==> src/rtl/lsu_ctrl_pkg.sv <==
// Shared types and decode helpers for the MEM-stage load/store controller.
package LsuPkg;
  localparam int DATA_W = 32;
  localparam int OFF_W  = 2;

  localparam logic [2:0] F3_B  = 3'b000;
  localparam logic [2:0] F3_H  = 3'b001;
  localparam logic [2:0] F3_W  = 3'b010;
  localparam logic [2:0] F3_BU = 3'b100;
  localparam logic [2:0] F3_HU = 3'b101;

  typedef enum logic [1:0] {IDLE, LOAD_WAIT, RMW_WRITE} lsu_state_t;

  // Stores only have signed-size encodings; BU/HU on a store is a no-op.
  function automatic logic f3_supported(input logic [2:0] f3, input logic we);
    if (we) return (f3 == F3_B) || (f3 == F3_H) || (f3 == F3_W);
    return (f3 == F3_B) || (f3 == F3_H) || (f3 == F3_W) || (f3 == F3_BU) || (f3 == F3_HU);
  endfunction

  function automatic logic is_misaligned(input logic [2:0] f3, input logic [OFF_W-1:0] off);
    case (f3[1:0])
      2'b01:   return off[0];
      2'b10:   return off != 2'b00;
      default: return 1'b0;
    endcase
  endfunction

  // Low offset bits that survive forced alignment for each access size.
  function automatic logic [OFF_W-1:0] align_mask(input logic [2:0] f3);
    case (f3[1:0])
      2'b01:   return 2'b10;
      2'b10:   return 2'b00;
      default: return 2'b11;
    endcase
  endfunction
endpackage

==> src/rtl/lsu_ctrl_byte_lane.sv <==
// Combinational byte-lane logic: load extract/extend and sub-word store merge.
module lsu_byte_lane
  import LsuPkg::*;
(
  input  logic [DATA_W-1:0] word,
  input  logic [OFF_W-1:0]  offset,
  input  logic [2:0]        funct3,
  input  logic [DATA_W-1:0] new_data,
  output logic [DATA_W-1:0] load_data,
  output logic [DATA_W-1:0] merged
);
  logic [DATA_W-1:0] shifted;

  always_comb begin
    shifted = word >> {offset, 3'b000};
    case (funct3)
      F3_B:    load_data = {{24{shifted[7]}}, shifted[7:0]};
      F3_BU:   load_data = {24'h0, shifted[7:0]};
      F3_H:    load_data = {{16{shifted[15]}}, shifted[15:0]};
      F3_HU:   load_data = {16'h0, shifted[15:0]};
      default: load_data = word;
    endcase
  end

  always_comb begin
    merged = word;
    case (funct3)
      F3_B:    merged[{offset, 3'b000} +: 8]         = new_data[7:0];
      F3_H:    merged[{offset[1], 4'b0000} +: 16]    = new_data[15:0];
      default: merged = new_data;
    endcase
  end
endmodule

==> src/rtl/lsu_ctrl.sv <==
// RV32I load/store controller driving a word-wide, 1-cycle-latency data memory.
// Define LSU_MISALIGN_CHECK_EN to trap misaligned accesses instead of force-aligning them.
module lsu_ctrl
  import LsuPkg::*;
#(
  parameter int ADDR_WIDTH = 9,
  parameter int DATA_WIDTH = 32
) (
  input  logic                  i_clk,
  input  logic                  i_rst,
  input  logic                  i_req_valid,
  input  logic                  i_req_we,
  input  logic [2:0]            i_funct3,
  input  logic [31:0]           i_addr,
  input  logic [31:0]           i_wdata,
  output logic                  o_dmem_we,
  output logic [ADDR_WIDTH-1:0] o_dmem_addr,
  output logic [31:0]           o_dmem_wdata,
  input  logic [31:0]           i_dmem_rdata,
  output logic [31:0]           o_load_data,
  output logic                  o_load_valid,
  output logic                  o_stall,
  output logic                  o_misaligned
);
  if (DATA_WIDTH != 32) begin : g_width_check
    $error("lsu_ctrl supports DATA_WIDTH = 32 only");
  end

  lsu_state_t            state;
  logic [OFF_W-1:0]      lat_off;
  logic [2:0]            lat_f3;
  logic [ADDR_WIDTH-1:0] lat_addr;
  logic [31:0]           lat_wdata;

  logic                  supported, mis, go, go_load, go_rmw;
  logic [OFF_W-1:0]      off_eff;
  logic [ADDR_WIDTH-1:0] word_addr;
  logic [31:0]           lane_load, lane_merged;
  logic                  unused_addr;

  assign unused_addr = ^i_addr[31:ADDR_WIDTH+2];
  assign word_addr   = i_addr[ADDR_WIDTH+1:2];
  assign supported   = f3_supported(i_funct3, i_req_we);

`ifdef LSU_MISALIGN_CHECK_EN
  assign mis     = is_misaligned(i_funct3, i_addr[1:0]);
  assign off_eff = i_addr[1:0];
`else
  assign mis     = 1'b0;
  assign off_eff = i_addr[1:0] & align_mask(i_funct3);
`endif

  assign go      = (state == IDLE) && i_req_valid && supported && !mis;
  assign go_load = go && !i_req_we;
  assign go_rmw  = go && i_req_we && (i_funct3 != F3_W);

  lsu_byte_lane u_lane (
    .word      (i_dmem_rdata),
    .offset    (lat_off),
    .funct3    (lat_f3),
    .new_data  (lat_wdata),
    .load_data (lane_load),
    .merged    (lane_merged)
  );

  always_ff @(posedge i_clk) begin
    if (i_rst) begin
      state     <= IDLE;
      lat_off   <= '0;
      lat_f3    <= '0;
      lat_addr  <= '0;
      lat_wdata <= '0;
    end else begin
      case (state)
        IDLE: begin
          if (go) begin
            lat_off   <= off_eff;
            lat_f3    <= i_funct3;
            lat_addr  <= word_addr;
            lat_wdata <= i_wdata;
          end
          if (go_load)     state <= LOAD_WAIT;
          else if (go_rmw) state <= RMW_WRITE;
        end
        default: state <= IDLE;
      endcase
    end
  end

  // Outputs are decoded from the live request so the read address reaches memory in T.
  always_comb begin
    o_dmem_we    = 1'b0;
    o_dmem_addr  = '0;
    o_dmem_wdata = '0;
    o_load_data  = '0;
    o_load_valid = 1'b0;
    o_stall      = 1'b0;
    o_misaligned = 1'b0;
    if (!i_rst) begin
      case (state)
        IDLE: begin
          if (i_req_valid && supported) begin
            if (mis) begin
              o_misaligned = 1'b1;
            end else begin
              o_dmem_addr = word_addr;
              if (i_req_we && i_funct3 == F3_W) begin
                o_dmem_we    = 1'b1;
                o_dmem_wdata = i_wdata;
              end else begin
                o_stall = 1'b1;
              end
            end
          end
        end
        LOAD_WAIT: begin
          o_dmem_addr  = lat_addr;
          o_load_valid = 1'b1;
          o_load_data  = lane_load;
        end
        RMW_WRITE: begin
          o_dmem_addr  = lat_addr;
          o_dmem_we    = 1'b1;
          o_dmem_wdata = lane_merged;
        end
        default: ;
      endcase
    end
  end
endmodule

==> config.mk <==
export PLATFORM = asap7
export DESIGN_NAME = lsu_ctrl
export DESIGN_NICKNAME = d
export VERILOG_FILES = /design/src/rtl/lsu_ctrl_pkg.sv /design/src/rtl/lsu_ctrl_byte_lane.sv /design/src/rtl/lsu_ctrl.sv
export SDC_FILE = /design/constraint.sdc
export NUM_CORES = 1
export LEC_CHECK = 0
export BUFFER_PORTS_ARGS = -buffer_cell BUFx4_ASAP7_75t_R
export CAP_MARGIN = 40
export CORE_ASPECT_RATIO = 0.7
export CORE_UTILIZATION = 40
export CORNER = BC
export DETAILED_ROUTE_END_ITERATION = 8
export PLACE_DENSITY_LB_ADDON = 0.1
export SYNTH_ARGS = -nofsm -noshare
export SYNTH_HDL_FRONTEND = slang
export SYNTH_HIERARCHICAL = 1
export SYNTH_MINIMUM_KEEP_SIZE = 0
export SYNTH_SLANG_ARGS = --single-unit
export TNS_END_PERCENT = 30
==> constraint.sdc <==
# times in ps, capacitances in fF
create_clock -name i_clk -period 430 [get_ports i_clk]
set_input_delay 21.5 -clock i_clk [delete_from_list [all_inputs] [get_ports i_clk]]
set_output_delay 21.5 -clock i_clk [all_outputs]
set_load 10 [all_outputs]
==> results of run 1 <==
## registers in the layout, indices dropped and copies added, names as in the netlist
signal	cells
lat_wdata	32
lat_addr	9
lat_off	2
state	2
lat_f3	3
## where the power goes
group	switching, uW	internal, uW
Clock	59.1	40.5
Sequential	4.53	183
Combinational	119	108
Total	183	332
## worst max-delay path by stage
stage | slack (ps) | startpoint | cells after the start | endpoint
floorplan | 205 | lat_off[0]$_SDFFE_PP0P_ | 8 | o_dmem_wdata[11]
CTS | 69 | lat_off[0]$_SDFFE_PP0P_ | 8 | o_load_data[22]
global route | 49 | lat_off[0]$_SDFFE_PP0P_ | 8 | o_load_data[22]
detailed placement | 121 | lat_off[0]$_SDFFE_PP0P_ | 8 | o_load_data[22]
global placement | 125 | lat_off[0]$_SDFFE_PP0P_ | 8 | o_load_data[22]
finish | 51 | lat_off[0]$_SDFFE_PP0P_ | 8 | o_load_data[27]
## worst max-delay path: cells and delay by family, from the launching register on
| family | cells | cell delay, ps |
|---|---|---|
| compound gates | 2 | 71 |
| buf+inv | 4 | 110 |
| flops | 1 | 43 |
| simple gates | 2 | 62 |
## metal layers
layer	global-route usage	routed length (um)	vias up
M5	0.0316	97	0
M6	0	0	0
M1	-	-	2576
M2	0.280	907	3742
M4	0.0353	279	116
M7	0	0	-
M3	0.205	1020	595
## per-stage QoR
step	instance area, sq um	hold slack, ps	power, uW	setup slack [ps]	std cells
3_3_place_gp	84.1	40.9	417	125	799
4_1_cts	85.5	3.78	513	69.4	811
2_1_floorplan	71.0	21.0	371	205	623
6_report	85.5	4.97	515	51.3	811
3_5_place_dp	84.5	41.4	420	121	801
5_1_grt	85.5	3.97	528	49.3	811
## synthesized netlist by cell type (2+ instances only)
master / n
OR3x1: 3
OR4x1: 30
OA21x2: 33
AO222x2: 8
BUFx3: 17
AND2x2: 86
AO221x1: 22
AO31x2: 8
AO211x2: 2
AO32x1: 10
AOI211x1: 2
AO221x2: 10
BUFx6f: 8
INVx1: 47
NAND2x1: 2
AO21x1: 69
AND5x1: 9
DFFHQNx1: 48
BUFx2: 42
OA211x2: 43
AO21x2: 2
AND4x1: 32
AND3x1: 48
NOR2x1: 13
AO22x1: 14
OR4x2: 2
AND3x4: 2
## final cells by class
| class | instances | area [sq um] |
|---|---|---|
| fillers | 961 | 90.3 |
| multi-input cells | 458 | 49.1 |
| repair buffers | 166 | 17.1 |
| flip-flops and latches | 48 | 14.0 |
| well taps | 82 | 2.39 |
| inverters | 48 | 2.11 |
| clock buffers | 7 | 0.744 |
| clock inverters | 1 | 0.0729 |
| tie cells | 1 | 0.0437 |
## logic make-up after synthesis
logic type	share of synthesized area
other cells	0.000616
compound gates	0.379
buf+inv	0.112
flops	0.197
simple gates	0.309
xor+xnor	0.00226
==> results.cfg, run 1 <==
[sta]
fin_skew_ps = 2.48
fin_tns_setup_ps = 0
rsz0062_at_grt = false
hold_violations = 0
worstMarginPinSlew_ps = 162
fin_crit_ps = 379
slew_headroom = 0.494
min_period_over_period = 0.881
max_freq_mhz = 2640
finalSetupViolCount = 0
timing.final.max_slew_violations = 0

[clocking]
clkTransAtPathRegs_ps = 21
clock_sinks = 48
cts_max_path_buffers = 2
cts-buffers-inserted = 5
cts_tree = built
clk_latency_ps = 44
cts_hold_buffers = 2
ctsResizeCount = 0
post-cts-setup-buffers = 0
cts_root_buffer = BUFx4
cts-htree-levels = 2

[global_route]
overflow = 0
grt_pass1_wl_mm = 3.43
grt_usage = 0.113
grt_pass1_vias = 6237
grt_max_degree = 81

[synthesis]
synth_top_area_frac = 0.197
ys_ff_latch = 48
ys_async_sr_fraction = 0
yosysWarnings = 33
yosys.area.top_type = DFFHQNx1
synth_nets = 726
synth_flop_cell = DFFHQNx1
synth_area_sq_um = 71.0
synthTopCellsByArea = DFFHQNx1 20%, AND2x2 11%, AO21x1 8.5%
syn_inst = 623
yosysSeqAreaShare = 0.197
synth_cell_types = 38
syn_area_per_cell_sq_um = 0.114

[setup_path]
cp_slowest_cell = INVx2
cp_max_fo = 31
reg2reg_setup_slack_ps = 154
cp-start-kind = flip-flop
r2r_cells = 4
crit_chain = INVx1, BUFx3, INVx2, AO211x2, AND3x1, AO221x2, AND2x2, BUFx4
cp.required_ps = 409
arrival_ps = 357
cpPeakStageDelay_ps = 50
critPathKind = reg -> out
endpoint_kind = output pin
r2r_start = state[0]$_SDFFE_PP0P_
reg2reg_to = lat_off[1]$_SDFFE_PP0P_

[min_path]
min_path_type = in -> reg
hold_start = i_req_we
holdPathEnd = state[1]$_SDFFE_PP0P_
hold_depth = 3

[routing]
wl_per_cell_um = 2.85
dr_total_vias = 7029
wirelength_mm = 2.31
viasPerCell = 8.67
drc_errors = 0
postRouteAntennaNets = 0
drt_iter0_drc = 214
first_pass_iters = 5

[power_and_ir_drop]
leakage_uw = 0.0582
ir_drop_uv = 2580
power.density_nw_per_um2 = 6030

[placement]
dp_hpwl_mm = 1.68
gp_congestion = 0.577
portBuffers = 157

[floorplan]
die_h_um = 13.2
fp.coreArea_sq_um = 176
chipWidth_um = 17.9
die_area_sq_um = 236
pin_count = 180
initial_core_util = 0.404
core.rowCount = 41

[run]
cap_violations = 0

[finish]
final_layout_size_suffix_gt1_frac = 0.519
syn2layout_area_growth_pct = 20.3
fin_util = 0.486
layout_common_cells = 162 x BUFx4, 86 x AND2x2, 69 x AO21x1, 48 x AND3x1, 48 x DFFHQNx1
layout.nets = 831
antenna_cells = 0
final_common_cell = BUFx4

[status]
status = finished, final reports clean
Note: power is estimated with default switching activity, not from simulation.
==> run 2: changes to the inputs <==
- CTS_BUF_LIST: not set -> BUFx2_ASAP7_75t_R BUFx4_ASAP7_75t_R BUFx8_ASAP7_75t_R
==> run 2 against run 1 <==
Effect of this change: largest power group unchanged; critical endpoint unchanged; clock power rose by 9%; design area rose by 0.14%; hold slack got worse by 0.54 ps; largest cell class unchanged; register-to-register slack barely moved; clock skew rose by 0.54 ps; via count rose by 1.6%; setup slack improved by 3.8 ps.
==> results.cfg, run 2 (synthesis results as in run 1) <==
[sta]
hold_violations = 0
rsz0062_at_grt = false
timing.final.max_slew_violations = 0
worstMarginPinSlew_ps = 163
fin_skew_ps = 3.01
finalSetupViolCount = 0
max_freq_mhz = 2670
hold_ws_ps = 4.43
slew_headroom = 0.490
min_period_over_period = 0.872
fin_crit_ps = 375
fin_tns_setup_ps = 0

[finish]
largest_register = lat_wdata
layout_common_cells = 162 x BUFx4, 86 x AND2x2, 69 x AO21x1, 48 x AND3x1, 48 x DFFHQNx1
nFillCells = 959
layout.nets = 831
largestRegisters = lat_wdata x32, lat_addr x9, lat_f3 x3
largest_reg_flops = 32
final_common_cell = BUFx4
syn2layout_area_growth_pct = 20.5
fin_area_sq_um = 85.6
antenna_cells = 0
fin_cells = 811
final_layout_size_suffix_gt1_frac = 0.519

[power_and_ir_drop]
leakage_uw = 0.0583
total_power_uw = 525
ir_drop_uv = 2570
power.density_nw_per_um2 = 6130

[setup_path]
cp.required_ps = 409
critPathKind = reg -> out
r2r_cells = 4
crit_chain = INVx1, BUFx3, INVx2, AO211x2, AND3x1, AO221x2, AND2x2, BUFx4
reg2reg_to = lat_off[1]$_SDFFE_PP0P_
cp_slowest_cell = INVx2
reg2reg_setup_slack_ps = 153
cpPeakStageDelay_ps = 48
arrival_ps = 353
cp-start-kind = flip-flop
r2r_start = state[0]$_SDFFE_PP0P_
cp_max_fo = 31
endpoint_kind = output pin

[routing]
wl_per_cell_um = 2.85
dr_total_vias = 7139
first_pass_iters = 5
drt_iter0_drc = 231
viasPerCell = 8.80
postRouteAntennaNets = 0
drc_errors = 0
wirelength_mm = 2.31

[min_path]
holdPathEnd = state[1]$_SDFFE_PP0P_
min_path_type = in -> reg
hold_start = i_req_we
hold_depth = 3

[floorplan]
die_area_sq_um = 236
fp.coreArea_sq_um = 176
initial_core_util = 0.404
chipWidth_um = 17.9
pin_count = 180
core.rowCount = 41
die_h_um = 13.2

[placement]
dp_hpwl_mm = 1.68
placed_cell_area_sq_um = 84.5
portBuffers = 157
gp_congestion = 0.577
dp.cells = 801

[global_route]
grt_usage = 0.113
grt_pass1_wl_mm = 3.43
overflow = 0
grt_max_degree = 81
grt_pass1_vias = 6245

[clocking]
clkTransAtPathRegs_ps = 22
cts_max_path_buffers = 2
clk_latency_ps = 45
cts-buffers-inserted = 5
clock_sinks = 48
cts_tree = built
ctsResizeCount = 0
cts_root_buffer = BUFx4
cts-htree-levels = 2

[run]
cap_violations = 0

[status]
status = finished, final reports clean
## run 2: cell types whose count changed in the layout (fill, tap and decap cells not counted)
cell and delta:
BUFx4f -2, BUFx8 +2
## run 2: how the worst max path moves through the flow
stage                                   to                    start  depth (start not counted)  slack (ps)
after global routing       o_load_data[22]  lat_off[0]$_SDFFE_PP0P_                          8          49
after CTS                  o_load_data[22]  lat_off[0]$_SDFFE_PP0P_                          8          69
after detailed placement   o_load_data[22]  lat_off[0]$_SDFFE_PP0P_                          8         121
after floorplan           o_dmem_wdata[11]  lat_off[0]$_SDFFE_PP0P_                          8         205
after global placement     o_load_data[22]  lat_off[0]$_SDFFE_PP0P_                          8         125
final                      o_load_data[27]  lat_off[0]$_SDFFE_PP0P_                          8          55
## run 2: area by class of cell
type | count | area [sq um] | share of cell area
tie | 1 | 0.0437 | 0.000511
multi-input combinational | 458 | 49.1 | 0.573
tap | 82 | 2.39 | 0.0279
timing repair buffer | 166 | 17.1 | 0.199
clock buffer | 7 | 0.860 | 0.0100
clock inverter | 1 | 0.0729 | 0.000851
inverter | 48 | 2.11 | 0.0247
sequential | 48 | 14.0 | 0.163
## run 2: critical path, delay by kind of cell, from the launching register on
kind                   cells  cell delay, ps
buffers and inverters      4             108
AOI/OAI and AO/OA          2              70
and+or+nand+nor            2              62
DFF                        1              43
## run 2: metrics by stage
step                utilization  setup slack, ps
finish                    0.487             55.1
global route              0.487             49.3
CTS                       0.487             69.4
detailed placement        0.481              121
global placement          0.478              125
floorplan                     -              205
## run 2: where the power goes
group	switching, uW	total, uW	internal, uW
registers	4.52	188	183
clock network	58.8	109	50.2
logic	120	228	108
total	183	525	342
## run 2: repair_timing
| item | CTS | global route |
|---|---|---|
| hold buffers | 2 | 0 |
| hold endpoints to repair | 3 | 0 |
| setup buffers | 0 | 0 |
## run 2: per-layer routing
layer  track usage  routed length (um)
M5          0.0316                  95
M4          0.0353                 267
M6               0                   0
M3           0.205                1020
M7               0                   0
M2           0.279                 925
==> run 3: changes to the inputs <==
- ABC_CLOCK_PERIOD_IN_PS: not set -> 470
- clock period: 430 -> 470 ps (I/O delays scaled with it)
==> run 3 against run 2 <==
Effect of this change: critical path type unchanged; core utilization about the same; clock power down 13%; clock skew down 0.53 ps; via count down 1.3%; sequential share of layout area about the same; first-iteration DRC count up 13%; die area unchanged; largest power group unchanged; combinational power down 8%; largest cell class unchanged.
==> results.cfg, run 3 (synthesis results as in run 1) <==
[floorplan]
core.rowCount = 41
initial_core_util = 0.404
chipWidth_um = 17.9
die_h_um = 13.2
pin_count = 180
die_area_sq_um = 236
fp.coreArea_sq_um = 176

[global_route]
globalRoute.busiestLayer = M2
use_m3 = 0.201
gr-usage-m2 = 0.275
grt.m4_usage = 0.0411
grt_usage = 0.113
overflow = 0
grt_max_degree = 81
grt_pass1_wl_mm = 3.44
grt_pass1_vias = 6255

[finish]
layout_common_cells = 162 x BUFx4, 86 x AND2x2, 69 x AO21x1, 48 x AND3x1, 48 x DFFHQNx1
largest_reg_flops = 32
final_common_cell = BUFx4
layout.nets = 831
nFillCells = 945
largestRegisters = lat_wdata x32, lat_addr x9, lat_f3 x3
largest_register = lat_wdata
antenna_cells = 0
fin_util = 0.487
syn2layout_area_growth_pct = 20.4
final_layout_size_suffix_gt1_frac = 0.518

[sta]
min_period_over_period = 0.795
finalSetupViolCount = 0
worstMarginPinSlew_ps = 170
timing.final.max_slew_violations = 0
hold_violations = 0
slew_headroom = 0.468
rsz0062_at_grt = false
max_freq_mhz = 2680
fin_crit_ps = 374
fin_tns_setup_ps = 0
fin_skew_ps = 2.48

[routing]
drt-m2-wl_um = 906
wirelength_mm = 2.30
wl_per_cell_um = 2.84
first_pass_iters = 4
postRouteAntennaNets = 0
wl_m4_um = 285
drc_errors = 0
viasPerCell = 8.70
wl_m3_mm = 1.01
dr_total_vias = 7046
drt_iter0_drc = 260

[run]
cap_violations = 0

[setup_path]
endpoint_kind = output pin
cpPeakStageDelay_ps = 48
cp_slowest_cell = AND3x1
critPathKind = reg -> out
cp_max_fo = 31
crit_chain = INVx1, BUFx3, INVx2, AO211x2, AND3x1, AO221x2, AND2x2, BUFx4
cp-start-kind = flip-flop
arrival_ps = 350
cp.required_ps = 447

[clocking]
clkTransAtPathRegs_ps = 20
cts_root_buffer = BUFx4
cts_hold_buffers = 2
cts_max_path_buffers = 2
post-cts-setup-buffers = 0
cts_tree = built
clock_sinks = 48
cts-buffers-inserted = 5
clk_latency_ps = 44
cts-htree-levels = 2
ctsResizeCount = 0

[placement]
portBuffers = 157
gp_congestion = 0.576
dp_hpwl_mm = 1.67

[power_and_ir_drop]
ir_drop_uv = 2380
power.density_nw_per_um2 = 5560
leakage_uw = 0.0583

[min_path]
min_path_type = in -> reg

[status]
status = finished, final reports clean
## run 3: final timing paths
| kind | from | to | slack [ps] | depth (start not counted) |
|---|---|---|---|---|
| setup reg to reg | state[0]$_SDFFE_PP0P_ | lat_off[1]$_SDFFE_PP0P_ | 201 | 4 |
| hold reg to reg | lat_f3[1]$_SDFFE_PP0P_ | lat_f3[1]$_SDFFE_PP0P_ | 42 | 1 |
| hold / removal | i_req_we | state[1]$_SDFFE_PP0P_ | 7 | 3 |
| setup / recovery | lat_off[0]$_SDFFE_PP0P_ | o_load_data[22] | 96 | 8 |
## run 3: worst max-delay path, delay by kind of cell, from the launching register on
kind            cells  cell delay, ps
simple gates        2              62
compound gates      2              70
flops               1              43
buf+inv             4             108
## run 3: power breakdown
part | internal (uW) | leakage, uW | switching (uW) | total, uW
Clock | 44.8 | 0.000685 | 49.7 | 94.5
Combinational | 99.2 | 0.0498 | 110 | 209
Sequential | 168 | 0.00781 | 4.00 | 172
## run 3: per-layer routing
metal / part of all wire / vias to the layer above
M4: 0.12 / 115
M1: - / 2575
M3: 0.44 / 602
M7: 0 / -
M5: 0.046 / 2
M2: 0.39 / 3752
M6: 0 / 0
## run 3: per-stage QoR
stage	instances	power (uW)	setup slack (ps)	instance area, sq um	hold slack (ps)
2_1_floorplan	623	340	243	71.0	23.0
3_3_place_gp	799	382	165	84.1	40.9
3_5_place_dp	800	384	159	84.3	41.9
4_1_cts	809	474	108	85.3	6.09
5_1_grt	810	487	89.4	85.6	5.78
6_report	810	476	96.4	85.6	7.45
## run 3: area by class of cell
type / instances / area [sq um] / area share
inverter: 48 / 2.11 / 0.0247
multi-input combinational: 458 / 49.1 / 0.573
timing repair buffer: 166 / 17.1 / 0.200
tie: 1 / 0.0437 / 0.000511
sequential: 48 / 14.0 / 0.164
tap: 82 / 2.39 / 0.0279
clock buffer: 7 / 0.860 / 0.0101
